--- config.mk ---
export PLATFORM = asap7
export DESIGN_NAME = stm_focus_writer
export DESIGN_NICKNAME = d
export VERILOG_FILES = /design/src/rtl/stm_focus_writer_pkg.sv /design/src/rtl/stm_focus_pack.sv /design/src/rtl/stm_focus_writer.sv
export SDC_FILE = /design/constraint.sdc
export NUM_CORES = 1
export LEC_CHECK = 0
export BUFFER_PORTS_ARGS = -buffer_cell BUFx4_ASAP7_75t_R
export CAP_MARGIN = 10
export CORE_MARGIN = 0.5
export CORE_UTILIZATION = 54
export CORNER = TC
export CTS_BUF_LIST = BUFx4_ASAP7_75t_R BUFx8_ASAP7_75t_R BUFx16f_ASAP7_75t_R
export CTS_CLUSTER_SIZE = 16
export DETAILED_ROUTE_END_ITERATION = 6
export PLACE_DENSITY = 0.82
export SYNTH_ARGS = -nofsm -noshare
export SYNTH_HDL_FRONTEND = slang
export SYNTH_SLANG_ARGS = --single-unit
--- constraint.sdc ---
# times in ps, capacitances in fF
create_clock -name clk -period 410 [get_ports clk]
set_input_delay 41 -clock clk [delete_from_list [all_inputs] [get_ports clk]]
set_output_delay 41 -clock clk [all_outputs]
set_load 0.5 [all_outputs]
--- src/rtl/stm_focus_writer_pkg.sv ---
// Shared widths, field offsets and the STM focus word layout used by writer and reader.
package stm_focus_writer_pkg;

    localparam int unsigned NumFociMax      = 8;
    localparam int unsigned FociWidth       = 3;
    localparam int unsigned PointWidth      = 13;
    localparam int unsigned CycleWidth      = 14;
    localparam int unsigned NumFociWidth    = 4;
    localparam int unsigned AddrWidth       = PointWidth + FociWidth;
    localparam int unsigned BramAddrWidth   = AddrWidth + 1;
    localparam int unsigned CoordWidth      = 18;
    localparam int unsigned IntensityWidth  = 8;
    localparam int unsigned WordWidth       = 64;

    localparam int unsigned FocusXLsb         = 0;
    localparam int unsigned FocusYLsb         = FocusXLsb + CoordWidth;
    localparam int unsigned FocusZLsb         = FocusYLsb + CoordWidth;
    localparam int unsigned FocusIntensityLsb = FocusZLsb + CoordWidth;

    typedef struct packed {
        logic [1:0]                pad;
        logic [IntensityWidth-1:0] intensity;
        logic [CoordWidth-1:0]     z;
        logic [CoordWidth-1:0]     y;
        logic [CoordWidth-1:0]     x;
    } stm_focus_word_t;

    typedef enum logic [1:0] {
        ST_IDLE  = 2'd0,
        ST_FILL  = 2'd1,
        ST_FLUSH = 2'd2
    } wr_state_e;

endpackage

--- src/rtl/stm_focus_pack.sv ---
// Combinational packing of one focus into the STM BRAM word layout.
module stm_focus_pack
    import stm_focus_writer_pkg::*;
(
    input  logic [CoordWidth-1:0]     x_i,
    input  logic [CoordWidth-1:0]     y_i,
    input  logic [CoordWidth-1:0]     z_i,
    input  logic [IntensityWidth-1:0] intensity_i,
    output stm_focus_word_t           word_c_o
);

    // Coordinates pass through untouched in two's complement; top bits are zero fill.
    always_comb begin
        word_c_o           = '0;
        word_c_o.pad       = 2'b00;
        word_c_o.intensity = intensity_i;
        word_c_o.z         = z_i;
        word_c_o.y         = y_i;
        word_c_o.x         = x_i;
    end

endmodule

--- src/rtl/stm_focus_writer.sv ---
// Streaming writer filling one STM focus segment: one focus per beat, one BRAM write per focus.
module stm_focus_writer
    import stm_focus_writer_pkg::*;
(
    input  logic                      clk,
    input  logic                      rst_n,
    input  logic                      start_i,
    input  logic                      abort_i,
    input  logic                      segment_i,
    input  logic [CycleWidth-1:0]     cycle_i,
    input  logic [NumFociWidth-1:0]   num_foci_i,
    input  logic                      din_valid_i,
    output logic                      din_ready_o,
    input  logic [CoordWidth-1:0]     x_i,
    input  logic [CoordWidth-1:0]     y_i,
    input  logic [CoordWidth-1:0]     z_i,
    input  logic [IntensityWidth-1:0] intensity_i,
    output logic                      bram_we_o,
    output logic [BramAddrWidth-1:0]  bram_addr_o,
    output logic [WordWidth-1:0]      bram_din_o,
    output logic                      busy_o,
    output logic                      done_o,
    output logic                      err_o
);

    wr_state_e                  state_q, state_d;
    logic                       seg_q, seg_d;
    logic [PointWidth-1:0]      cycle_q, cycle_d;
    logic [NumFociWidth-1:0]    nf_q, nf_d;
    logic [PointWidth-1:0]      pt_q, pt_d;
    logic [FociWidth-1:0]       f_q, f_d;
    logic                       ready_q, ready_d;
    logic                       busy_q, busy_d;
    logic                       we_q, we_d;
    logic [BramAddrWidth-1:0]   addr_q, addr_d;
    logic [WordWidth-1:0]       din_q, din_d;
    logic                       done_q, done_d;
    logic                       err_q, err_d;

    stm_focus_word_t            word_c;
    logic                       accept_c;
    logic                       f_last_c;
    logic                       last_c;
    logic                       cfg_ok_c;

    stm_focus_pack u_pack (
        .x_i         (x_i),
        .y_i         (y_i),
        .z_i         (z_i),
        .intensity_i (intensity_i),
        .word_c_o    (word_c)
    );

    // Handshake, counter wrap and START validity decode.
    always_comb begin
        accept_c = (state_q == ST_FILL) && din_valid_i;
        f_last_c = ({1'b0, f_q} == (nf_q - NumFociWidth'(1)));
        last_c   = f_last_c && (pt_q == cycle_q);
        cfg_ok_c = (num_foci_i != '0)
                && (num_foci_i <= NumFociWidth'(NumFociMax))
                && (cycle_i < CycleWidth'(1 << PointWidth));
    end

    // Next-state: FSM, counters, write port and status pulses.
    always_comb begin
        state_d = state_q;
        seg_d   = seg_q;
        cycle_d = cycle_q;
        nf_d    = nf_q;
        pt_d    = pt_q;
        f_d     = f_q;
        we_d    = 1'b0;
        addr_d  = addr_q;
        din_d   = din_q;
        done_d  = 1'b0;
        err_d   = 1'b0;

        if (accept_c) begin
            we_d   = 1'b1;
            addr_d = {seg_q, pt_q, f_q};
            din_d  = word_c;
            if (f_last_c) begin
                f_d  = '0;
                pt_d = pt_q + PointWidth'(1);
            end else begin
                f_d  = f_q + FociWidth'(1);
            end
        end

        unique case (state_q)
            ST_IDLE: begin
                if (start_i && !abort_i) begin
                    if (cfg_ok_c) begin
                        state_d = ST_FILL;
                        seg_d   = segment_i;
                        cycle_d = PointWidth'(cycle_i);
                        nf_d    = num_foci_i;
                        pt_d    = '0;
                        f_d     = '0;
                    end else begin
                        err_d   = 1'b1;
                    end
                end
            end
            ST_FILL: begin
                if (abort_i) begin
                    state_d = ST_IDLE;
                end else if (accept_c && last_c) begin
                    state_d = ST_FLUSH;
                    done_d  = 1'b1;
                end
            end
            ST_FLUSH: begin
                state_d = ST_IDLE;
            end
            default: begin
                state_d = ST_IDLE;
            end
        endcase

        ready_d = (state_d == ST_FILL);
        busy_d  = (state_d != ST_IDLE);
    end

    // State and output registers.
    always_ff @(posedge clk or negedge rst_n) begin
        if (!rst_n) begin
            state_q <= ST_IDLE;
            seg_q   <= 1'b0;
            cycle_q <= '0;
            nf_q    <= '0;
            pt_q    <= '0;
            f_q     <= '0;
            ready_q <= 1'b0;
            busy_q  <= 1'b0;
            we_q    <= 1'b0;
            addr_q  <= '0;
            din_q   <= '0;
            done_q  <= 1'b0;
            err_q   <= 1'b0;
        end else begin
            state_q <= state_d;
            seg_q   <= seg_d;
            cycle_q <= cycle_d;
            nf_q    <= nf_d;
            pt_q    <= pt_d;
            f_q     <= f_d;
            ready_q <= ready_d;
            busy_q  <= busy_d;
            we_q    <= we_d;
            addr_q  <= addr_d;
            din_q   <= din_d;
            done_q  <= done_d;
            err_q   <= err_d;
        end
    end

    assign din_ready_o = ready_q;
    assign busy_o      = busy_q;
    assign bram_we_o   = we_q;
    assign bram_addr_o = addr_q;
    assign bram_din_o  = din_q;
    assign done_o      = done_q;
    assign err_o       = err_q;

endmodule

# --- Word-level counts from Yosys, hierarchy flattened ---
# Cells that the tools add are included.
word_totals:
  regBits: 120
  input_bits: 86
  out_inout_bits: 86
  wordCells: 55
classes:
  addsub: 3
  n_lt_le_gt_ge: 2
  n_eq_ne: 4
  mux: 22
  n_reduce_logical: 11
ops:
  columns: ["cell", "n"]
  rows:
  - ["$mux 13", 5]
  - ["$mux 3", 5]
  - ["$lt 14x14->1 const B", 1]
  - ["$add 13x1->13 const B", 1]
  - ["$eq 13x13->1", 1]
  - ["$mux 2", 4]
  - ["$mux 1", 7]
  - ["$logic_and 1x1->1", 6]
  - ["$eq 2x1->1 const B", 2]
  - ["$eq 3x4->1", 1]
  - ["$le 4x4->1 const B", 1]
  - ["$pmux 2 s2", 1]
  - ["$reduce_bool 4->1", 1]
  - ["$sub 4x1->4 const B", 1]
  - ["$add 3x1->3 const B", 1]
  - ["$reduce_and 3->1", 1]
  - ["$logic_not 2->1", 1]
  - ["$reduce_bool 2->1", 1]
  - ["$logic_not 1->1", 1]

# --- Longest topological paths before layout ---
# Gate-level depths: netlist (run 1).
logic_depth:
  word_depth: 8
  ltp_mapped: 8
  ltp_nobuf: 7

# --- Cells and area by module ---
# A second synthesis (run 1) with hierarchy kept.
hier_totals:
  hier_cells: 638
  hier_area_um2: 89.463
modules_own_cells:
  columns: ["mod", "instances", "cells_per_inst", "area_per_inst_um2", "seq_area_each_um2"]
  rows:
  - ["stm_focus_writer", 1, 573, 84.754, 45.490]
  - ["stm_focus_pack", 1, 65, 4.709, 0.000]

# --- Worst setup path before layout (run 1) ---
# No wires, ideal clock.
synth_timing:
  path_kind: "register to register"
  from: "register pt_q[2]"
  to: "register pt_q[10]"
  setup_ps: 18.5
  arrival_time_ps: 275.5
  required_time_ps: 391.5
  setup_slack_ps: 116.0
  stages_incl_launch_ff: 7
  path_buffers: 0
  synth_period_minus_slack_ps: 294.0
  path_cell_list: "DFFASRHQNx1 OR3x2 OR4x2 NOR2x2 OA211x2 XNOR2x1 AND2x4"
synth_via:
  elab_chain_cells: 6
synth_lines:
  columns: ["item", "line_no", "text"]
  rows:
  - ["start: declaration", "stm_focus_writer.sv:30", "logic [PointWidth-1:0] pt_q, pt_d;"]
  - ["start signal: assignment", "stm_focus_writer.sv:146", "pt_q <= pt_d;"]
  - ["$add 13x1->13 (*)", "stm_focus_writer.sv:84", "pt_d = pt_q + PointWidth'(1);"]
  - ["$mux 13 (*)", "stm_focus_writer.sv:82", "if (f_last_c) begin"]
  - ["$mux 13 (*)", "stm_focus_writer.sv:78", "if (accept_c) begin"]
  - ["$mux 13", "stm_focus_writer.sv:93", "if (cfg_ok_c) begin"]
  - ["$mux 13", "stm_focus_writer.sv:92", "if (start_i && !abort_i) begin"]
  - ["$mux 13 (*)", "stm_focus_writer.sv:90", "unique case (state_q)"]
  - ["via pt_d[10]", "stm_focus_writer.sv:30", null]
# The timed path passes the listed nets; every way through them passes the cells marked *.
# A chain may end at the register's enable or synchronous reset.

==> impl_metrics.csv, run 1 <==
group,metric,value,unit
outcome,outcome,"finished, final reports clean",
worst_setup_path,critPathMaxFanout,97,
sta,post-route-period-util,0.865,
clocking,cts-root-buf,"BUFx4",
yosys,synthCells,546,
clocking,cts_tree,"done",
worst_setup_path,start_kind,"register",
floorplanning,dieWidth,13.2,um
floorplanning,die_area,175,um2
floorplanning,num_rows,45,
pwr,total_leakage_power,0.0999,uW
place,io_buffers,169,
drt,vias,6718,
sta,fin_skew,5.76,ps
cells_and_area,syn_to_final_growth,54.3,%
sta,hold_viol,0,
drt,wl_per_cell,1.71,um
clocking,cts-buffers-inserted,17,
drt,drt_pass1_iterations,6,
yosys,ys_seq_area_frac,0.553,
worst_setup_path,slowest_delay,63,ps
clocking,cts_max_level,4,
worst_setup_path,cp_slowest_cell,"DFFASRHQNx1",
clocking,clk_latency,104,ps
global_route,grt_pass1_vias,6431,
floorplanning,die_h,13.2,um
place,place.gp.congestion,0.579,
drt,drc,0,
floorplanning,start_util,0.548,
yosys,syn_area,80.9,um2
hold_path,hp-class,"in2reg",
clocking,clock_path_buffers,2,
yosys,syn_avg_cell_area,0.148,um2
pwr,vdd_ir_drop_max,3.97,mV
sta,max_freq,2820,MHz
cells_and_area,nNetsFinal,1098,
floorplanning,io_pins,172,
cells_and_area,diodes,0,
floorplanning,core,148,um2
sta,rsz0062_at_grt,"false",
global_route,grt-ovfl-total,0,
worst_setup_path,arrival,436,ps
run,max_cap_violations,0,
pwr,power_density,11400,nW/um2
clocking,clk_pin_slew,13,ps
yosys,yosysUniqueCellTypes,34,
worst_setup_path,r2r_slack,55,ps
clocking,cts_sinks,118,
sta,fin_crit,355,ps
global_route,grt.total_usage,0.135,
worst_setup_path,cp-end-kind,"register",
cells_and_area,fin_util,0.846,
drt,drt-total-wl,1.90,mm
cells_and_area,drive_gt1_frac,0.515,
sta,setup_viol,0,
sta,drv_slew,0,
sta,slew_headroom,0.0160,
yosys,synth_seq_cells,118,
worst_setup_path,worstSetupPathType,"reg2reg",
drt,dr.first_iter.drc_count,155,
sta,tns,0,ps
drt,ant_nets,0,
yosys,ys_warn_count,1,
worst_setup_path,worstPathCellList,"INVx2 -> OR3x1 -> INVx3 -> BUFx6f -> AND2x2 -> AO21x1",
global_route,grt_pass1_wl,3.04,mm
drt,vias_per_cell,6.03,
global_route,grt_max_degree,98,
place,dp_hpwl,1.08,mm
worst_setup_path,required,492,ps
sta,tightest_slew,315,ps
## sequential cells by signal, summed over array words and instances (netlist names)
register	cells
seg_q	1
bram_we_o	1
state_q	1
bram_din_o	62
done_o	1
pt_q	13
f_q	3
nf_q	4
busy_o	1
bram_addr_o	17
cycle_q	13
err_o	1
## synth_stat cells, drive strengths merged
| library cell | count | area (um2) |
|---|---|---|
| AND4 | 3 | 0.306 |
| INV | 99 | 4.36 |
| OA21 | 29 | 2.96 |
| OAI21 | 6 | 0.700 |
| NAND2 | 23 | 2.01 |
| OR2 | 5 | 0.437 |
| OR3 | 10 | 0.889 |
| BUF | 28 | 2.20 |
| OR4 | 8 | 0.831 |
| DFFASRHQN | 118 | 44.7 |
| AO31 | 1 | 0.233 |
| AOI21 | 1 | 0.117 |
| TIEHI | 1 | 0.0437 |
| AND2 | 68 | 6.12 |
| AO21 | 76 | 6.65 |
| OA211 | 10 | 1.17 |
| TIELO | 1 | 0.0437 |
| OR5 | 1 | 0.117 |
| AND3 | 12 | 1.06 |
| NOR2 | 21 | 1.90 |
| NOR3 | 1 | 0.160 |
| XNOR2 | 10 | 1.65 |
| XOR2 | 14 | 2.26 |
## where the power goes
group | switching [uW] | internal, uW
clock | 149 | 354
combinational | 163 | 276
sequential | 51.5 | 425
total | 363 | 1060
## cell usage in the layout, fill, tap and decap left out, types with 3 or more instances in the layout
cell type,synthesis,routed
NAND2x1,23,23
AND3x1,11,11
XOR2x2,13,13
OA211x2,10,10
TIEHIx1,1,118
OA21x2,29,29
BUFx4,0,175
DFFASRHQNx1,118,118
XNOR2x1,3,3
OR2x2,5,5
BUFx16f,0,16
AND2x4,3,3
OR4x1,7,7
OR3x1,9,9
AND4x1,3,3
INVx1,97,97
BUFx2,23,183
NOR2x1,20,20
XNOR2x2,7,7
OAI21x1,6,6
AND2x2,65,65
BUFx8,0,8
AO21x1,76,76
## layer usage
layer,wire length (um),track usage,up-vias
M1,-,-,2507
M2,612,0.289,3599
M3,1000,0.287,494
M4,207,0.0431,118
M5,74,0.0447,0
M6,0,0,0
M7,0,0,-
## final cells by class
type,instances,area [um2]
sequential,118,44.7
timing repair buffer,357,31.2
multi-input combinational,299,29.6
fill,564,22.7
clock buffer,29,6.97
tie,120,5.25
inverter,99,4.37
tap,90,2.62
clock inverter,2,0.131
## stage by stage
step	hold WS [ps]	cells	area (um2)	total power [uW]	setup WS, ps
6_report	4.47	1114	125	1420	55.5
5_1_grt	1.69	1114	125	1460	80.9
4_1_cts	0.0812	1107	124	1410	90.4
3_5_place_dp	69.7	899	104	870	86.6
3_3_place_gp	69.7	899	104	864	90.5
2_1_floorplan	19.8	664	86.1	693	116
## path summary, 6_finish.rpt
path,start,end,cells after the start
worst min-delay path,abort_i,busy_o,5
worst max-delay path,done_o,bram_din_o[6],6
max in group asynchronous,rst_n,bram_din_o[33],5
worst max register to register,done_o,bram_din_o[6],6
min in group asynchronous,rst_n,bram_addr_o[11],5
worst min register to register,bram_din_o[51],bram_din_o[51],2
## cell families (layout without fill, tap and decap cells)
family	Yosys count	in the layout	synth area share
flops	118	118	0.553
buf+inv	127	487	0.0811
simple gates	152	152	0.171
xor+xnor	24	24	0.0483
compound gates	123	123	0.146
other cells	2	120	0.00108
## worst max-delay path: cells and delay by family, from the launching register on
family,cells,cell delay (ps)
AOI/OAI and AO/OA,1,19
buffers and inverters,3,61
DFF,1,63
and+or+nand+nor,2,90
## what timing repair did
action | in CTS | in global routing
hold endpoints to repair | 155 | 7
setup endpoints to repair | 0 | 0
setup buffers | 0 | 0
hold buffers | 177 | 7
Power figures use the tool's default switching activity.
==> inputs of run 2 (changes only) <==
Settings changed: CORE_UTILIZATION 54 to 55, SYNTH_HIERARCHICAL set to 1, SYNTH_MINIMUM_KEEP_SIZE set to 0.
==> run 2 against run 1 <==
Die area increased by 7.9%. Total power decreased by 0.34%. Sequential share of layout area decreased by 0.40 points. Maximum frequency increased by 7.5%. Count of clock-buffer cells in the layout decreased by 7. Global-route usage decreased by 0.31 points. Cell area increased by 2.8%. Combinational power increased by 4%. Flip-flop and latch count increased by 2. Via count increased by 4.2%. Routed wire length increased by 5.2%. Critical path depth unchanged.
==> impl_metrics.csv, run 2 <==
group,metric,value,unit
global_route,grt_pass1_vias,6904,
cells_and_area,mostFrequentLayoutCells,"BUFx2, BUFx4, DFFASRHQNx1, TIEHIx1, INVx1",
yosys,yosys-top-cells-count,"DFFASRHQNx1, INVx1, AO21x1, BUFx2, AND2x2",
worst_setup_path,worstSetupPathType,"reg2reg",
pwr,vdd_ir_drop_max,3.81,mV
sta,drv_slew,0,
floorplanning,die_area,189,um2
cells_and_area,syn_to_final_growth,43.6,%
sta,fin_crit,330,ps
floorplanning,num_rows,47,
cells_and_area,fin_area,128,um2
clocking,cts_setup_buffers,0,
yosys,synthXorXnorAreaFrac,0.0341,
yosys,ys_seq_area_frac,0.508,
global_route,grt_max_degree,101,
floorplanning,io_pins,172,
pwr,power,1410,uW
yosys,synth_comb_area_leader,"compound AO/OA/AOI/OAI gates",
sta,tightest_slew,203,ps
drt,dr.first_iter.drc_count,175,
sta,fin_skew,6.55,ps
drt,wl_m3,1.07,mm
yosys,yosysUniqueCellTypes,31,
sta,slew_headroom,0.367,
global_route,grt.total_usage,0.132,
clocking,clk_pin_slew,13,ps
place,io_buffers,171,
worst_setup_path,start_kind,"register",
yosys,yosys.area.top_type,"DFFASRHQNx1",
drt,ant_nets,0,
cells_and_area,mostFrequentLayoutCell,"BUFx2",
cells_and_area,largest_reg_flops,64,
yosys,syn_avg_cell_area,0.140,um2
clocking,clk_latency,105,ps
global_route,grt_pass1_wl,3.26,mm
sta,max_freq,3030,MHz
place,placed_cell_area,108,um2
clocking,cts_tree,"done",
yosys,syn_area,89.5,um2
yosys,synth_top_area_frac,0.508,
yosys,synth_area_leaders,"DFFASRHQNx1, AO21x1, BUFx2",
worst_setup_path,r2r_slack,80,ps
sta,post-route-period-util,0.804,
yosys,synthCells,638,
floorplanning,dieWidth,13.8,um
yosys,synth_compound_area_frac,0.176,
worst_setup_path,arrival,412,ps
yosys,synth_seq_cells,120,
cells_and_area,diodes,0,
worst_setup_path,critical_path.endpoint,"pt_q[7]",
yosys,ys_warn_count,33,
run,max_cap_violations,0,
drt,drt_pass1_iterations,4,
drt,drt-total-wl,2.00,mm
clocking,cts-root-buf,"BUFx4",
place,place.gp.congestion,0.570,
yosys,synth_most_common_cell,"DFFASRHQNx1",
drt,wl_m4,207,um
floorplanning,start_util,0.556,
cells_and_area,nFillCells,641,
clocking,clock_path_buffers,2,
drt,highest_layer,"M5",
sta,rsz0062_at_grt,"false",
floorplanning,die_h,13.8,um
drt,vias_per_cell,6.09,
worst_setup_path,r2r-start,"done_o",
worst_setup_path,cp-end-kind,"register",
sta,hold_viol,0,
drt,vias,7002,
cells_and_area,nNetsFinal,1129,
sta,tns,0,ps
sta,setup_viol,0,
outcome,outcome,"finished, final reports clean",
hold_path,hp-class,"in2reg",
drt,drc,0,
drt,wl_m2,641,um
cells_and_area,multi_input_area,31.9,um2
worst_setup_path,reg2reg_depth,6,
cells_and_area,ff_latch_area,45.5,um2
pwr,power_density,11000,nW/um2
place,dp_hpwl,1.20,mm
worst_setup_path,critPathMaxFanout,19,
yosys,synthFlopType,"DFFASRHQNx1",
worst_setup_path,required,492,ps
drt,wl_per_cell,1.74,um
global_route,grt-ovfl-total,0,
yosys,synthAdderAreaFrac,0,
floorplanning,core,161,um2
worst_setup_path,crit_start,"done_o",
pwr,total_leakage_power,0.102,uW
clocking,cts_sinks,120,
worst_setup_path,reg2reg_to,"pt_q[7]",
yosys,synthArstFlopShare,1.00,
yosys,synthSimpleGateAreaFrac,0.146,
cells_and_area,drive_gt1_frac,0.508,
clocking,cts-buffers-inserted,17,
clocking,cts_max_level,4,
-- run 2: cell type report --
class / count / share of cell area
Tap cell: 94 / 0.0213
Timing Repair Buffer: 362 / 0.247
Clock buffer: 22 / 0.0470
Sequential cell: 120 / 0.354
Tie cell: 122 / 0.0415
Inverter: 103 / 0.0356
Multi-Input combinational cell: 317 / 0.248
Clock inverter: 9 / 0.00454
-- run 2: logic make-up after synthesis --
family / Yosys count
flip-flops: 120
XOR/XNOR: 19
other: 2
buffers and inverters: 199
AO/OA/AOI/OAI: 153
AND/OR/NAND/NOR: 145
-- run 2: critical path, stage by stage (launching register included) --
cell and delay, ps:
DFFASRHQNx1 62, INVx3 12, OR3x2 43, INVx3 11
AND4x1 91, OA211x2 54, OA211x2 27
-- run 2: where the power goes --
group / total, uW / internal [uW] / switching [uW]
sequential: 481 / 431 / 50.4
combinational: 458 / 284 / 173
clock: 474 / 318 / 156
total: 1410 / 1030 / 380
-- run 2: per-layer routing --
metal / vias to the layer above / GRT usage
M7: - / 0
M6: 0 / 0
M5: 0 / 0.0419
M4: 118 / 0.0384
M3: 549 / 0.292
M2: 3699 / 0.271
M1: 2636 / -
-- run 2: what timing repair did --
action | CTS | global route
setup endpoints to repair | 0 | 0
hold endpoints to repair | 154 | 6
hold buffers | 178 | 5
-- run 2: worst min-delay path by stage --
stage,startpoint,to,cells after the start
after global placement,bram_din_o[61],bram_din_o[61],2
final,abort_i,busy_o,5
after detailed placement,bram_din_o[12],bram_din_o[12],2
after CTS,intensity_i[0],bram_din_o[54],4
after floorplan,rst_n,bram_addr_o[0],0
after global routing,abort_i,busy_o,5
-- run 2: metrics by stage --
stage               hold slack [ps]  utilization  setup slack [ps]  cells
floorplan                      19.8            -               140    758
global placement               69.5        0.673              96.8    935
detailed placement             69.6        0.673              91.2    935
CTS                          0.0330        0.795              84.5   1144
global route                   2.09        0.798              74.5   1149
finish                         4.94        0.798              80.3   1149
==> inputs of run 3 (changes only) <==
Clock period 410 ps to 340 ps, I/O delays scaled along.
==> run 3 against run 2 <==
Die area is the same. Register-to-register slack got worse by 41 ps. Non-clock buffer count is 5 higher. Critical endpoint is now f_q[0]. Count of clock-buffer cells in the layout rose by 4. Sequential share of layout area down 0.22 points. Highest routed layer unchanged. Setup slack got worse by 41 ps. Maximum frequency rose by 9.7%. Via count up 1.3%. Clock power rose by 28%. Clock skew grew 0.15 ps.
==> impl_metrics.csv, run 3 (synthesis gave the netlist of run 2 again) <==
group,metric,value,unit
drt,vias_per_cell,6.14,
pwr,total_leakage_power,0.103,uW
global_route,grt_pass1_vias,6969,
clocking,clk_pin_slew,13,ps
floorplanning,num_rows,47,
drt,ant_nets,0,
clocking,clk_latency,105,ps
drt,drc,0,
worst_setup_path,cp-end-kind,"register",
clocking,cts_sinks,120,
clocking,cts_setup_buffers,0,
global_route,grt_pass1_wl,3.36,mm
hold_path,hp-class,"in2reg",
clocking,cts_resized,0,
sta,setup_ws,39.5,ps
clocking,cts_tree,"done",
floorplanning,start_util,0.556,
pwr,power_density,13500,nW/um2
cells_and_area,nNetsFinal,1134,
drt,drt_pass1_iterations,3,
cells_and_area,drive_gt1_frac,0.511,
sta,rsz0062_at_grt,"false",
cells_and_area,largest_reg_flops,64,
sta,max_freq,3330,MHz
drt,wl_per_cell,1.79,um
place,place.gp.congestion,0.565,
global_route,grt.total_usage,0.138,
sta,setup_viol,0,
outcome,outcome,"finished, final reports clean",
floorplanning,io_pins,172,
cells_and_area,syn_to_final_growth,44.4,%
sta,slew_headroom,0.409,
place,preCtsSetupSlack,52.2,ps
place,dp_hpwl,1.28,mm
sta,tns,0,ps
drt,drt-total-wl,2.07,mm
global_route,grt-ovfl-total,0,
floorplanning,die_h,13.8,um
sta,hold_viol,0,
cells_and_area,diodes,0,
clocking,cts-buffers-inserted,17,
run,max_cap_violations,0,
place,io_buffers,171,
clocking,cts_max_level,4,
clocking,cts-root-buf,"BUFx4",
worst_setup_path,worstSetupPathType,"reg2reg",
clocking,clock_path_buffers,2,
drt,vias,7091,
sta,fin_skew,6.70,ps
cells_and_area,mostFrequentLayoutCells,"BUFx2, BUFx4, DFFASRHQNx1, TIEHIx1, INVx1",
floorplanning,dieWidth,13.8,um
worst_setup_path,start_kind,"register",
worst_setup_path,arrival,383,ps
pwr,vdd_ir_drop_max,4.84,mV
floorplanning,core,161,um2
pwr,power,1740,uW
sta,tightest_slew,189,ps
sta,fin_crit,300,ps
sta,drv_slew,0,
worst_setup_path,required,422,ps
floorplanning,die_area,189,um2
cells_and_area,nFillCells,634,
worst_setup_path,critPathMaxFanout,100,
drt,dr.first_iter.drc_count,130,
global_route,grt_max_degree,101,
sta,post-route-period-util,0.884,
cells_and_area,mostFrequentLayoutCell,"BUFx2",
==> run 3: worst max-delay path, cell delays in order (launching register included) <==
cell and delay [ps]:
DFFASRHQNx1 68, OR3x2 50, INVx3 12, BUFx6f 54
XNOR2x2 48, AND3x1 25
==> run 3: worst paths after layout <==
check                               startpoint         endpoint  slack, ps  cells after the start
worst max-delay path                state_q[0]           f_q[0]         40                      5
worst min register to register  bram_din_o[14]   bram_din_o[14]         70                      2
min in group asynchronous                rst_n          pt_q[0]         16                      5
worst min-delay path            intensity_i[1]   bram_din_o[55]          8                      5
worst max register to register      state_q[0]           f_q[0]         40                      5
max in group asynchronous                rst_n  bram_addr_o[15]        264                      5
==> run 3: timing repair <==
action,CTS,global route
hold buffers,185,0
setup endpoints to repair,0,0
hold endpoints to repair,115,0
==> run 3: metal layers <==
layer	share of wire	GRT usage	wire [um]	up-vias
M1	-	-	-	2647
M2	0.31	0.285	646	3758
M6	0	0	0	0
M3	0.55	0.303	1130	566
M5	0.042	0.0471	87	0
M4	0.10	0.0378	207	120
M7	0	0	0	-
==> run 3: layout make-up <==
type	instances	area, um2	share of cell area
tap	94	2.74	0.0212
clock buffer	26	6.66	0.0516
timing repair buffer	367	32.1	0.248
tie	122	5.34	0.0413
multi-input combinational	317	31.9	0.247
clock inverter	6	0.437	0.00338
sequential	120	45.5	0.352
inverter	103	4.58	0.0354
==> run 3: stage by stage <==
step           std cells  instance area, um2  hold WS (ps)   util
2_1_floorplan        758                94.7          12.8      -
3_3_place_gp         938                 109          51.0  0.675
3_5_place_dp         938                 109          52.3  0.675
4_1_cts             1155                 129          4.49  0.802
5_1_grt             1155                 129          4.82  0.802
6_report            1155                 129          8.26  0.802
==> run 3: where the power goes <==
part	internal, uW	total [uW]	switching, uW
logic	343	552	209
clock network	417	607	190
registers	520	581	61.2
